<file path="config.mk">
export PLATFORM = asap7
export DESIGN_NAME = clock_time_controller
export DESIGN_NICKNAME = d
export VERILOG_FILES = /design/src/rtl/clock_time_controller.sv
export SDC_FILE = /design/constraint.sdc
export NUM_CORES = 1
export LEC_CHECK = 0
export ABC_AREA = 1
export BUFFER_PORTS_ARGS = -buffer_cell BUFx2_ASAP7_75t_R
export CELL_PAD_IN_SITES_DETAIL_PLACEMENT = 1
export CELL_PAD_IN_SITES_GLOBAL_PLACEMENT = 1
export CORE_UTILIZATION = 40
export CORNER = TC
export CTS_BUF_LIST = BUFx8_ASAP7_75t_R BUFx16f_ASAP7_75t_R
export DETAILED_ROUTE_END_ITERATION = 6
export GPL_ROUTABILITY_DRIVEN = 0
export PLACE_DENSITY_LB_ADDON = 0.1
export SYNTH_ARGS = -nofsm -noshare
export SYNTH_HDL_FRONTEND = slang
export SYNTH_SLANG_ARGS = --single-unit
</file>
<file path="constraint.sdc">
# times in ps, capacitances in fF
create_clock -name clock_50MHZ -period 720 [get_ports clock_50MHZ]
set_input_delay 108 -clock clock_50MHZ [delete_from_list [all_inputs] [get_ports clock_50MHZ]]
set_output_delay 108 -clock clock_50MHZ [all_outputs]
set_load 0.5 [all_outputs]
</file>
<file path="src/rtl/clock_time_controller.sv">
// Time-keeping and set-mode controller for the digital clock.
// It turns the divider's 1 Hz level into a tick, keeps BCD hh:mm:ss and runs the RUN/SET_HOUR/SET_MIN mode machine.
module clock_time_controller #(
    parameter int SYNC_STAGES = 2
) (
    input  logic       clock_50MHZ,
    input  logic       reset,
    input  logic       clock_1HZ,
    input  logic       mode_btn,
    input  logic       inc_btn,
    output logic       div_enable,
    output logic       div_reset,
    output logic [7:0] hour_bcd,
    output logic [7:0] min_bcd,
    output logic [7:0] sec_bcd,
    output logic [1:0] mode,
    output logic       blink
);

    typedef enum logic [1:0] {
        RUN      = 2'd0,
        SET_HOUR = 2'd1,
        SET_MIN  = 2'd2
    } state_t;

    state_t state_q, state_d;

    logic [SYNC_STAGES-1:0] sync_p0;
    logic                   sync_lvl;
    logic                   lvl_prev_p1;
    logic                   tick_p2;

    logic mode_q_p0, mode_prev_p1;
    logic inc_q_p0, inc_prev_p1;
    logic mode_p, inc_p;

    logic [7:0] hour_d, min_d, sec_d;
    logic [8:0] sec_inc, min_inc, hour_inc;

    // Returns {carry, next}; lim is the last legal value before wrapping to 00.
    function automatic logic [8:0] bcd_inc(input logic [7:0] v, input logic [7:0] lim);
        logic [8:0] r;
        if (v == lim)
            r = {1'b1, 8'h00};
        else if (v[3:0] == 4'd9)
            r = {1'b0, v[7:4] + 4'd1, 4'h0};
        else
            r = {1'b0, v[7:4], v[3:0] + 4'd1};
        return r;
    endfunction

    assign sync_lvl = sync_p0[SYNC_STAGES-1];
    assign mode_p   = mode_q_p0 & ~mode_prev_p1;
    assign inc_p    = inc_q_p0 & ~inc_prev_p1;
    assign mode     = state_q;

    // Stage 0/1/2: synchroniser, edge detect, registered tick; button edge detect.
    always_ff @(posedge clock_50MHZ or posedge reset) begin
        if (reset) begin
            sync_p0      <= '0;
            lvl_prev_p1  <= 1'b0;
            tick_p2      <= 1'b0;
            mode_q_p0    <= 1'b0;
            mode_prev_p1 <= 1'b0;
            inc_q_p0     <= 1'b0;
            inc_prev_p1  <= 1'b0;
        end else begin
            sync_p0      <= {sync_p0[SYNC_STAGES-2:0], clock_1HZ};
            lvl_prev_p1  <= sync_lvl;
            tick_p2      <= sync_lvl & ~lvl_prev_p1;
            mode_q_p0    <= mode_btn;
            mode_prev_p1 <= mode_q_p0;
            inc_q_p0     <= inc_btn;
            inc_prev_p1  <= inc_q_p0;
        end
    end

    always_ff @(posedge clock_50MHZ or posedge reset) begin
        if (reset)
            state_q <= RUN;
        else
            state_q <= state_d;
    end

    always_comb begin
        state_d = state_q;
        case (state_q)
            RUN:      if (mode_p) state_d = SET_HOUR;
            SET_HOUR: if (mode_p) state_d = SET_MIN;
            SET_MIN:  if (mode_p) state_d = RUN;
            default:  state_d = RUN;
        endcase
    end

    always_comb begin
        hour_d   = hour_bcd;
        min_d    = min_bcd;
        sec_d    = sec_bcd;
        sec_inc  = bcd_inc(sec_bcd, 8'h59);
        min_inc  = bcd_inc(min_bcd, 8'h59);
        hour_inc = bcd_inc(hour_bcd, 8'h23);
        case (state_q)
            RUN: begin
                // Carries ripple through all three fields in one cycle.
                if (tick_p2) begin
                    sec_d = sec_inc[7:0];
                    if (sec_inc[8]) begin
                        min_d = min_inc[7:0];
                        if (min_inc[8])
                            hour_d = hour_inc[7:0];
                    end
                end
            end
            SET_HOUR: begin
                if (inc_p && !mode_p)
                    hour_d = hour_inc[7:0];
            end
            SET_MIN: begin
                if (mode_p)
                    sec_d = 8'h00;
                else if (inc_p)
                    min_d = min_inc[7:0];
            end
            default: ;
        endcase
    end

    // Stage 3: registered time and status outputs.
    always_ff @(posedge clock_50MHZ or posedge reset) begin
        if (reset) begin
            hour_bcd   <= 8'h00;
            min_bcd    <= 8'h00;
            sec_bcd    <= 8'h00;
            div_enable <= 1'b1;
            div_reset  <= 1'b0;
            blink      <= 1'b0;
        end else begin
            hour_bcd   <= hour_d;
            min_bcd    <= min_d;
            sec_bcd    <= sec_d;
            div_enable <= (state_d == RUN);
            div_reset  <= (state_q == SET_MIN) && mode_p;
            blink      <= (state_d != RUN) && sync_lvl;
        end
    end

endmodule

</file>
======== Yosys cells after proc, flatten, opt, wreduce, memory -nomap -nowiden ========
Index checks and enable logic that the tools add are counted.
operators by class
  equal/unequal tests ..................... 16
  multiply operators ...................... 0
  shift-type cells ........................ 0
  reduce and logical (&&, ||, !) cells .... 13
  add/sub/neg operators ................... 6
  muxes and demuxes ....................... 23
  $lt $le $gt $ge ......................... 0
  divide/modulo/power cells ............... 0
  bitwise gates (word level) .............. 6
operator list
  operator             number
  $mux 8               14
  $pmux 8 s2           3
  $add 4x1->4 const B  6
  $mux 9               2
  $eq 8x7->1 const B   2
  $ne 2x2->1 const B   7
  $eq 4x4->1 const B   3
  $reduce_and 5->1     2
  $eq 8x6->1 const B   1
  $mux 2               3
  $pmux 2 s3           1
  $reduce_bool 2->1    3
  $logic_not 2->1      2
  $reduce_and 4->1     1
  $and 1x1->1          3
  $logic_and 1x1->1    3
  $ne 3x3->1 const B   1
  $not 1->1            3
  $reduce_and 3->1     1
  $eq 2x1->1 const B   1
  $eq 2x2->1 const B   1
  $logic_not 1->1      1
storage, ports and cells
  memories kept ........................... 0
  logic and storage cells ................. 79
  latch bits .............................. 0
  bits in read-only memories .............. 0
  register bits ........................... 37
  RAM bits ................................ 0
  output and inout bits ................... 29

======== Logic depth before layout (Yosys ltp) ========
Gate-level depths: netlist of the first run.
  word-level depth ........................ 7
  mapped depth ............................ 8
  gate-level depth less buffers ........... 8

======== Least setup slack after synthesis of the first run ========
Ideal clock, no wire load.
  path type ............................... register -> register
  from .................................... register sec_bcd[5]
  to ...................................... register min_bcd[0]
  data arrival time ....................... 219.8 ps
  setup time .............................. 28.0 ps
  slack ................................... 472.2 ps
  period minus slack after synthesis ...... 247.8 ps
  stages on the path, launching flop included .. 8
  data required time ...................... 692.0 ps
  path buffers ............................ 0
  cells stage by stage .................... DFFASRHQNx1 INVx5 NOR2x2 NAND2x2 INVx2 NAND2x1 OAI21x1 XOR2x1
on the way
  word-level cells in the longest chain between the ends .. 4
RTL lines
  element                            RTL line  text
  start, declared                    15        output logic [7:0] sec_bcd,
  start signal, assigned             133       sec_bcd <= 8'h00;
  start signal, assigned             140       sec_bcd <= sec_d;
  $eq 8x7->1                         43        if (v == lim)
  $mux 9                             43
  $ne 2x2->1 (no source line)        --
  $reduce_and 5->1 (no source line)  --
  end signal, assigned               139       min_bcd <= min_d;
  end, declared                      14        output logic [7:0] min_bcd,
Every way passes these cells.
A chain may end at the register's enable or synchronous reset.

======== Final worst setup path of the first run ========
  from .................................... register sec_bcd[4]
  to ...................................... output port sec_bcd[4]
No word-level cell between the ends.

==> impl_results.md, run 1 <==
* Clock-pin slew reported for the worst setup and hold paths after clock tree synthesis at 16 ps
* Class of the tightest hold or removal check: flip-flop to flip-flop
* Setup fix buffers added after clock tree synthesis at 0
* Tightest Pin Transition at 121 ps
* Startpoint type of the worst setup path: flip-flop
* Wl on M2 at 211 um
* Share of Yosys cell area claimed by the top area cell type at 0.452
* Detailed-route wire length per cell at 1.42 um
* Chip width at 10.8 um
* Switching part of the total power at 0.398
* Sort of element at the end of the critical path: output pin
* Sequential element share of the synthesized area at 0.452
* Fraction of synthesis flops using an asynchronous set or reset pin at 1.00
* CTS sink cnt at 37
* CTS buffer count at 5
* Power, Total at 0.205 mW
* Arrival time at the worst endpoint at 179 ps
* CTS Root Buffer Type: BUFx8_ASAP7_75t_R
* Wire length of the first global-routing pass at 869 um
* Length of routed M3 wiring at 252 um
* Number of distinct library cells after synthesis at 29
* Latest clock arrival within the worst-skew pair at 48 ps
* GRT overflow at 0
* DPL Wire Length at 399 um
* Syn Std Cell Area at 31.0 um2
* Flop and latch count out of synthesis at 37
* Unrepaired setup endpoints after global routing: no
* Largest fanout on the critical path at 5
* Fill cells at 547
* Synth warn at 1
* Clock tree from TritonCTS: built
* Largest area contributor in the netlist: DFFASRHQNx1_ASAP7_75t_R
* Height of the chip at 10.8 um
* Die footprint at 117 um2
* Portion of total power attributed to combinational logic at 0.394
* Post-Route Setup TNS at 0 ps
* Worst vdd rail ir drop at 1.16 mV
* Highest clock rate at 3.49 GHz
* Final cycle utilization of the critical path at 0.398
* Detailed router's first-iteration violation count at 10
* Result of the run: completed
* CTS Hold Buffers Added at 0
* Number of hold violations in the final report at 0
* Startpoint-to-endpoint class of the critical path: flip-flop to output pin
* Final setup vio count at 0
* Routed wl M4 at 32 um
* Maximum number of buffers from clock root to sink at 2
* Total routed wirelength at 516 um
* Internal power summed over all cells at 0.123 mW
* Final net count at 303
* Net switching component of the power at 0.0816 mW
* Growth of design area from synthesis to finish at 22.2%
* Count of input and output buffers at 33
* Max cap viols at 0
* Post-synthesis instance total at 222
* Combined global-route utilization of all metal layers at 0.0594
* Synth top area cells: DFFASRHQNx1_ASAP7_75t_R, OAI21x1_ASAP7_75t_R, NOR2x1_ASAP7_75t_R
* Area of the core at 75.6 um2
* Post_cts resized at 0
* Static power due to leakage at 27.1 nW
* Critical path required time at 612 ps
* Number of nets still failing antenna checks after routing at 0
* TritonRoute pass-1 iters at 2
* Tmin final at 287 ps
* Average instance area after synthesis at 0.140 um2
* Relative slew margins at 0.622
* Power density over the cells at 5410 nW/um2
* Most used flip-flop cell after synthesis: DFFASRHQNx1_ASAP7_75t_R
* DRC viols at 0
* Initial standard-cell utilization of the core at 0.410
* Via count at 1954
* Number of pins with negative max-slew slack in the final report at 0
* Ratio of routed vias to standard cells at 5.38
* Fraction of power consumed by the clock network at 0.231
* Clock H-tree levels at 2
* Fraction of final layout cells sized beyond drive strength 1 at 0.281
* Top Metal Used: M5
* Relative contribution of sequential cells to total power at 0.375
* Via count of the first global-routing pass at 1941
* Worst clock skew at 2.70 ps
* Inserted Diodes at 0
* Number of core rows at 32
* Largest net degree at the start of global routing at 38
* IO Pins at 34
## final timing paths
check / slack [ps] / endpoint / depth (start not counted) / from
max: 433 / sec_bcd[4] / 2 / sec_bcd[4]$_DFFE_PP0P_
min: 47 / sync_p0[1]$_DFF_PP0_ / 1 / sync_p0[0]$_DFF_PP0_
max reg2reg: 437 / hour_bcd[2]$_DFFE_PP0P_ / 6 / sec_bcd[3]$_DFFE_PP0P_
min reg2reg: 47 / sync_p0[1]$_DFF_PP0_ / 1 / sync_p0[0]$_DFF_PP0_
max in group asynchronous: 561 / div_enable$_DFF_PP1_ / 3 / reset
min in group asynchronous: 99 / hour_bcd[1]$_DFFE_PP0P_ / 3 / reset
## metrics by stage
stage                     cell area (um2)  hold WS, ps  setup WS (ps)  cells  utilization
after CTS                            37.9         48.3            431    363        0.501
after detailed placement             36.8         48.5            433    355        0.487
final                                37.9         47.1            433    363        0.501
after global routing                 37.9         49.3            425    363        0.501
after floorplan                      32.6         46.6            469    258            -
after global placement               36.8         48.4            436    355        0.487
## cell families after synthesis
family / synth area share
other cells: 0.00141
flops: 0.452
compound gates: 0.127
simple gates: 0.286
buf+inv: 0.0818
xor+xnor: 0.0522
## power by group through the flow
stage / clock, mW / combinational [mW] / sequential [mW]
2_1_floorplan: 0 / 0.0641 / 0.0762
3_3_place_gp: 0 / 0.0810 / 0.0780
3_5_place_dp: 0 / 0.0815 / 0.0781
4_1_cts: 0.0485 / 0.0819 / 0.0770
5_1_grt: 0.0499 / 0.0859 / 0.0781
6_report: 0.0473 / 0.0806 / 0.0768
## registers in the layout, summed over array words and instances (netlist names), 2 cells and up
| signal | flops |
|---|---|
| min_bcd | 8 |
| sync_p0 | 2 |
| mode | 2 |
| sec_bcd | 8 |
| hour_bcd | 8 |
## cells in the mapped netlist (4+ instances only)
cell type,instances
OR3x1_ASAP7_75t_R,6
NOR2x2_ASAP7_75t_R,5
NAND3x1_ASAP7_75t_R,4
INVx1_ASAP7_75t_R,36
INVx2_ASAP7_75t_R,8
NOR2x1_ASAP7_75t_R,28
AO21x1_ASAP7_75t_R,6
AND2x2_ASAP7_75t_R,9
OAI21x1_ASAP7_75t_R,22
AOI21x1_ASAP7_75t_R,4
DFFASRHQNx1_ASAP7_75t_R,37
AND3x1_ASAP7_75t_R,7
NAND2x1_ASAP7_75t_R,21
XOR2x2_ASAP7_75t_R,7
## cells in the final DEF, fill, tap and decap left out
master	count
DFFASRHQNx1_ASAP7_75t_R	37
INVx1_ASAP7_75t_R	36
AND2x2_ASAP7_75t_R	9
AND3x2_ASAP7_75t_R	1
OA21x2_ASAP7_75t_R	1
AOI21x1_ASAP7_75t_R	4
OA211x2_ASAP7_75t_R	1
XOR2x2_ASAP7_75t_R	7
TIEHIx1_ASAP7_75t_R	37
INVx2_ASAP7_75t_R	10
NOR2x2_ASAP7_75t_R	5
AO21x1_ASAP7_75t_R	6
XNOR2x2_ASAP7_75t_R	2
BUFx3_ASAP7_75t_R	1
BUFx8_ASAP7_75t_R	5
OAI21x1_ASAP7_75t_R	22
AND3x1_ASAP7_75t_R	7
OR3x1_ASAP7_75t_R	6
NAND2x1_ASAP7_75t_R	21
NAND3x1_ASAP7_75t_R	4
NOR2x1_ASAP7_75t_R	28
INVx4_ASAP7_75t_R	1
NAND2x2_ASAP7_75t_R	3
INVx3_ASAP7_75t_R	2
AND4x1_ASAP7_75t_R	3
OAI22x1_ASAP7_75t_R	1
INVx5_ASAP7_75t_R	2
BUFx2_ASAP7_75t_R	33
AND2x4_ASAP7_75t_R	1
OR5x1_ASAP7_75t_R	1
NOR3x1_ASAP7_75t_R	1
XOR2x1_ASAP7_75t_R	1
## area by class of cell
class                   count  area [um2]  share of cell area
inverters                  48        2.39              0.0631
well taps                  64        1.87              0.0493
clock inverters             3       0.204             0.00539
clock buffers               5       0.875              0.0231
tie cells                  37        1.62              0.0427
flip-flops and latches     37        14.0               0.370
repair buffers             34        2.49              0.0658
multi-input cells         135        14.4               0.380
## layer usage
| layer | track usage | vias up |
|---|---|---|
| M1 | - | 793 |
| M2 | 0.127 | 1085 |
| M3 | 0.117 | 52 |
| M4 | 0.0242 | 24 |
| M5 | 0.0230 | 0 |
| M6 | 0 | 0 |
| M7 | 0 | - |
## worst max-delay path: stages, from the launching register on
cell	delay, ps
DFFASRHQNx1_ASAP7_75t_R	85
INVx1_ASAP7_75t_R	23
BUFx2_ASAP7_75t_R	22
(Power assumes the default switching activity.)
==> inputs of run 2 (changes only) <==
clock period = 270 ps   (was 720 ps; I/O delays follow)
==> impl_results.md, run 2 (synthesis gave the netlist of run 1 again) <==
* Latest clock arrival within the worst-skew pair at 48 ps (about the same)
* Post_cts resized at 0 (unchanged)
* Top delay family on crit path: simple AND/OR/NAND/NOR gates
* Ratio of routed vias to standard cells at 5.39 (about the same)
* Reg2reg end: sec_bcd[1]$_DFFE_PP0P_
* Startpoint-to-endpoint class of the critical path: flip-flop to flip-flop
* Worst R2R Path Depth at 6 (unchanged)
* Highest clock rate at 3.93 GHz
* Via count of the first global-routing pass at 2043 (+5.3%)
* Launch point of the worst reg-to-reg path: mode[0]$_DFF_PP0_
* Height of the chip at 10.8 um (unchanged)
* Worst clock skew at 2.58 ps (-0.124 ps)
* Clock tree from TritonCTS: built
* Class of the tightest hold or removal check: input port to flip-flop
* DRC viols at 0 (unchanged)
* Number of pins with negative max-slew slack in the final report at 0 (unchanged)
* Area occupied by multi-input gates at 14.4 um2 (unchanged)
* Tightest Pin Transition at 107 ps (-14.5 ps)
* Post-Route Setup TNS at 0 ps (unchanged)
* Placed Instance Area at 37.8 um2 (+2.7%)
* Area of the core at 75.6 um2 (unchanged)
* Peak-usage layer in the global routing report: M2
* Worst Hold Launch: clock_1HZ
* Count of cells along the worst hold path at 2 (+1)
* Growth of design area from synthesis to finish at 26.2%
* Unrepaired setup endpoints after global routing: no
* Number of hold violations in the final report at 0 (unchanged)
* Number of core rows at 32 (unchanged)
* Worst path slowest cell: DFFASRHQNx1_ASAP7_75t_R
* Chip width at 10.8 um (unchanged)
* Fill cells at 545 (-0.37%)
* Hold Crit Endpoint: sync_p0[0]$_DFF_PP0_
* Number of nets still failing antenna checks after routing at 0 (unchanged)
* Static power due to leakage at 29.3 nW (+8.1%)
* Critical path required time at 302 ps (-310 ps)
* Result of the run: completed
* DPL Wire Length at 418 um (+4.9%)
* Inserted Diodes at 0 (unchanged)
* Max cap viols at 0 (unchanged)
* M3 capacity usage during global routing at 0.123 (+0.00630)
* Cells along the critical path: AND2x2 -> NAND2x1 -> AND2x4 -> NOR2x2 -> INVx2 -> AND3x1
* Clock H-tree levels at 2 (unchanged)
* Initial standard-cell utilization of the core at 0.410 (unchanged)
* Wire length of the first global-routing pass at 896 um (+3.1%)
* Detailed-route wire length per cell at 1.37 um (-3.8%)
* M4 capacity usage during global routing at 0.0239 (-0.000357)
* CTS Hold Buffers Added at 3 (+3)
* Max incr delay on CP at 79 ps (-7 ps)
* Largest fanout on the critical path at 7 (+2)
* Relative slew margins at 0.667 (+0.0453)
* Tmin final at 255 ps
* Maximum number of buffers from clock root to sink at 2 (unchanged)
* GRT overflow at 0 (unchanged)
* Storage element area at 14.0 um2 (unchanged)
* Combined global-route utilization of all metal layers at 0.0610 (+0.00165)
* Most frequent cells in the layout: DFFASRHQNx1_ASAP7_75t_R, TIEHIx1_ASAP7_75t_R, INVx1_ASAP7_75t_R, BUFx2_ASAP7_75t_R, NOR2x1_ASAP7_75t_R
* IO Pins at 34 (unchanged)
* Setup fix buffers added after clock tree synthesis at 0 (unchanged)
* Largest net degree at the start of global routing at 22 (-42%)
* Buf+Inv Stages, Crit Path at 1 (-1)
* Count of input and output buffers at 33 (unchanged)
* TritonRoute pass-1 iters at 2 (unchanged)
* M2 track demand over resource in global routing at 0.132 (+0.00448)
* CTS Root Buffer Type: BUFx8_ASAP7_75t_R
* Startpoint type of the worst setup path: flip-flop
* Total non-filler cell area in the finished layout at 39.1 um2 (+3.3%)
* Clock-pin slew reported for the worst setup and hold paths after clock tree synthesis at 17 ps (about the same)
* CTS buffer count at 5 (unchanged)
* Fraction of final layout cells sized beyond drive strength 1 at 0.311 (+0.0300)
* CTS sink cnt at 37 (unchanged)
* Detailed router's first-iteration violation count at 40 (+30)
* Setup slack of the worst register-to-register path at 15 ps (-422 ps)
* Arrival time at the worst endpoint at 287 ps (+108 ps)
* Via count at 2025 (+3.6%)
* Power density over the cells at 14500 nW/um2 (+170%)
* Sort of element at the end of the critical path: flip-flop
* Total routed wirelength at 514 um (-0.39%)
* Final setup vio count at 0 (unchanged)
* Final net count at 316 (+4.3%)
* Worst vdd rail ir drop at 3.39 mV (+190%)
* Final cycle utilization of the critical path at 0.943
* Die footprint at 117 um2 (unchanged)
* Biggest regs: hour_bcd x8, min_bcd x8, sec_bcd x8
run 2: changes by cell type in the layout (fill, tap and decap cells not counted), sizes merged:
cell,previous run,this run
BUF,39,52
run 2: layer usage:
| metal | wire (um) | vias to the layer above |
|---|---|---|
| M1 | - | 819 |
| M6 | 0 | 0 |
| M7 | 0 | - |
| M5 | 18 | 0 |
| M4 | 32 | 20 |
| M2 | 205 | 1125 |
| M3 | 258 | 61 |
run 2: stage by stage:
stage	total power [mW]	std cells	setup slack [ps]	utilization	hold slack [ps]
floorplan	0.374	258	22.2	-	30.1
global placement	0.439	365	16.5	0.500	45.9
detailed placement	0.442	365	11.1	0.500	46.0
CTS	0.576	376	13.6	0.518	8.22
global route	0.594	376	5.69	0.518	7.57
finish	0.568	376	15.4	0.518	9.12
run 2: area by class of cell:
class                           count  share of cell area
Timing Repair Buffer               47              0.0946
Tie cell                           37              0.0414
Inverter                           48              0.0611
Multi-Input combinational cell    135               0.368
Clock buffer                        5              0.0224
Clock inverter                      3             0.00671
Sequential cell                    37               0.358
Tap cell                           64              0.0477
run 2: worst max-delay path by stage:
stage / slack (ps) / cells after the start / from / end
global placement: 17 / 6 / mode[0]$_DFF_PP0_ / sec_bcd[3]$_DFFE_PP0P_
global route: 6 / 6 / mode[0]$_DFF_PP0_ / sec_bcd[1]$_DFFE_PP0P_
floorplan: 22 / 7 / sec_bcd[5]$_DFFE_PP0P_ / min_bcd[0]$_DFFE_PP0P_
CTS: 14 / 6 / mode[0]$_DFF_PP0_ / sec_bcd[1]$_DFFE_PP0P_
detailed placement: 11 / 6 / mode[0]$_DFF_PP0_ / sec_bcd[1]$_DFFE_PP0P_
finish: 15 / 6 / mode[0]$_DFF_PP0_ / sec_bcd[1]$_DFFE_PP0P_
run 2: power breakdown:
part	internal, mW	switching (mW)	total [mW]
clock	0.0687	0.0633	0.132
sequential	0.164	0.0324	0.196
combinational	0.111	0.128	0.240
==> inputs of run 3 (changes only) <==
GPL_TIMING_DRIVEN = 0   (was not set)
==> impl_results.md, run 3 (synthesis gave the netlist of run 1 again) <==
* Total non-filler cell area in the finished layout at 38.9 um2 (-0.67%)
* Ratio of routed vias to standard cells at 5.40 (+0.30%)
* Class of the tightest hold or removal check: input port to asynchronous set/reset pin
* Area of the core at 75.6 um2 (unchanged)
* Relative contribution of sequential cells to total power at 0.368 (+0.022)
* Power density over the cells at 14300 nW/um2 (-1.4%)
* Power, Total at 0.556 mW (-2.1%)
* IO Pins at 34 (unchanged)
* Inserted Diodes at 0 (unchanged)
* Count of input and output buffers at 33 (unchanged)
* Largest fanout on the critical path at 7 (unchanged)
* Growth of design area from synthesis to finish at 25.4%
* Post-Layout Cell Count at 371 (-1.3%)
* Startpoint-to-endpoint class of the critical path: flip-flop to flip-flop
* Final net count at 311 (-1.6%)
* Minimum hold slack at -0.00907 ps (-9.13 ps)
* Clock tree from TritonCTS: built
* Detailed router's first-iteration violation count at 28 (-30%)
* Initial standard-cell utilization of the core at 0.410 (unchanged)
* Critical path required time at 301 ps (-2 ps)
* TritonRoute pass-1 iters at 2 (unchanged)
* Number of hold violations in the final report at 1 (+1)
* Clock H-tree levels at 2 (unchanged)
* Failing checks: hold timing
* DPL Wire Length at 423 um (+1.1%)
* Tmin final at 258 ps (+3.80 ps)
* Worst clock skew at 2.59 ps (+0.00611 ps)
* Static power due to leakage at 28.9 nW (-1.4%)
* Portion of total power attributed to combinational logic at 0.392 (-0.030)
* Arrival time at the worst endpoint at 289 ps (+2 ps)
* Final cycle utilization of the critical path at 0.957 (+0.0141)
* Fraction of final layout cells sized beyond drive strength 1 at 0.300 (-0.0112)
* Max incr delay on CP at 80 ps (about the same)
* Worst path slowest cell: DFFASRHQNx1_ASAP7_75t_R
* Total routed wirelength at 525 um (+2.1%)
* Worst vdd rail ir drop at 3.73 mV (+10%)
* Highest clock rate at 3.87 GHz (-1.5%)
* Clock-pin slew reported for the worst setup and hold paths after clock tree synthesis at 17 ps (about the same)
* GRT overflow at 0 (unchanged)
* Relative slew margins at 0.775 (+0.108)
* Placed Instance Area at 37.3 um2 (-1.3%)
* Number of pins with negative max-slew slack in the final report at 0 (unchanged)
* Largest net degree at the start of global routing at 14 (-36%)
* Top delay family on crit path: simple AND/OR/NAND/NOR gates
* Final setup vio count at 0 (unchanged)
* Max cap viols at 0 (unchanged)
* Maximum number of buffers from clock root to sink at 2 (unchanged)
* Die footprint at 117 um2 (unchanged)
* Switching part of the total power at 0.399 (+0.00461)
* Via count of the first global-routing pass at 2009 (-1.7%)
* CTS Root Buffer Type: BUFx8_ASAP7_75t_R
* Latest clock arrival within the worst-skew pair at 48 ps (about the same)
* Startpoint type of the worst setup path: flip-flop
* Chip width at 10.8 um (unchanged)
* Net switching component of the power at 0.222 mW (-0.94%)
* Number of core rows at 32 (unchanged)
* Buf+Inv Stages, Crit Path at 1 (unchanged)
* CTS sink cnt at 37 (unchanged)
* Post_cts resized at 0 (unchanged)
* Pre-CTS setup slack at 5.63 ps (-5.43 ps)
* Final WS setup at 11.6 ps (-3.80 ps)
* Biggest regs: hour_bcd x8, min_bcd x8, sec_bcd x8
* Combined global-route utilization of all metal layers at 0.0589 (-0.00217)
* Cells along the critical path: AND2x2 -> NAND2x1 -> AND2x4 -> NOR2x2 -> INVx2 -> AND3x1
* Post-Route Setup TNS at 0 ps (unchanged)
* Tightest Pin Transition at 72.0 ps (-34.6 ps)
* Detailed-route wire length per cell at 1.42 um (+3.5%)
* Internal power summed over all cells at 0.334 mW (-2.8%)
* Via count at 2004 (-1.0%)
* Inst Count DP at 358 (-1.9%)
* Height of the chip at 10.8 um (unchanged)
* DRC viols at 0 (unchanged)
* Number of nets still failing antenna checks after routing at 0 (unchanged)
* Fill cells at 548 (+0.55%)
* CTS buffer count at 5 (unchanged)
* Wire length of the first global-routing pass at 869 um (-3.0%)
* Unrepaired setup endpoints after global routing: no
* Result of the run: complete, but fails checks
* Most frequent cells in the layout: DFFASRHQNx1_ASAP7_75t_R, TIEHIx1_ASAP7_75t_R, INVx1_ASAP7_75t_R, BUFx2_ASAP7_75t_R, NOR2x1_ASAP7_75t_R
* Final cell utilization of the core at 0.514 (-0.00347)
* Fraction of power consumed by the clock network at 0.240 (+0.008)
* Sort of element at the end of the critical path: flip-flop
[run 3: cell count changes in the layout (fill, tap and decap cells not counted), sizes merged]
cell / delta
BUF: -5
[run 3: repair_timing]
item	CTS	global route
hold buffers	3	0
setup buffers	0	2
setup endpoints to repair	0	4
endpoints found under the hold margin	3	0
[run 3: worst paths after layout]
| path | end | slack [ps] | cells past startpoint | startpoint |
|---|---|---|---|---|
| min reg2reg | sync_p0[1]$_DFF_PP0_ | 48 | 1 | sync_p0[0]$_DFF_PP0_ |
| max in group asynchronous | div_enable$_DFF_PP1_ | 151 | 5 | reset |
| max reg2reg | sec_bcd[1]$_DFFE_PP0P_ | 12 | 6 | mode[1]$_DFF_PP0_ |
| max | sec_bcd[1]$_DFFE_PP0P_ | 12 | 6 | mode[1]$_DFF_PP0_ |
| min | hour_bcd[1]$_DFFE_PP0P_ | -0.009 | 2 | reset |
| min in group clock_50MHZ | inc_q_p0$_DFF_PP0_ | 10 | 2 | inc_btn |
[run 3: routing by layer]
metal,GRT usage,vias up,routed length [um]
M1,-,809,-
M2,0.127,1111,207
M3,0.121,65,264
M4,0.0207,19,34
M5,0.0189,0,17
M6,0,0,0
M7,0,-,0
[run 3: area by class of cell]
cell class,instances,area (um2),area share
plain buffers,1,0.146,0.00375
clock buffers,5,0.875,0.0225
tie cells,37,1.62,0.0416
flip-flops and latches,37,14.0,0.361
inverters,48,2.39,0.0615
multi-input cells,135,14.4,0.370
well taps,64,1.87,0.0480
repair buffers,41,3.30,0.0848
clock inverters,3,0.262,0.00675
[run 3: power by group through the flow]
stage / registers, mW / clock network (mW) / logic [mW]
floorplan: 0.203 / 0 / 0.171
detailed placement: 0.208 / 0 / 0.219
finish: 0.205 / 0.133 / 0.218
global placement: 0.208 / 0 / 0.215
CTS: 0.205 / 0.136 / 0.220
global route: 0.208 / 0.141 / 0.233
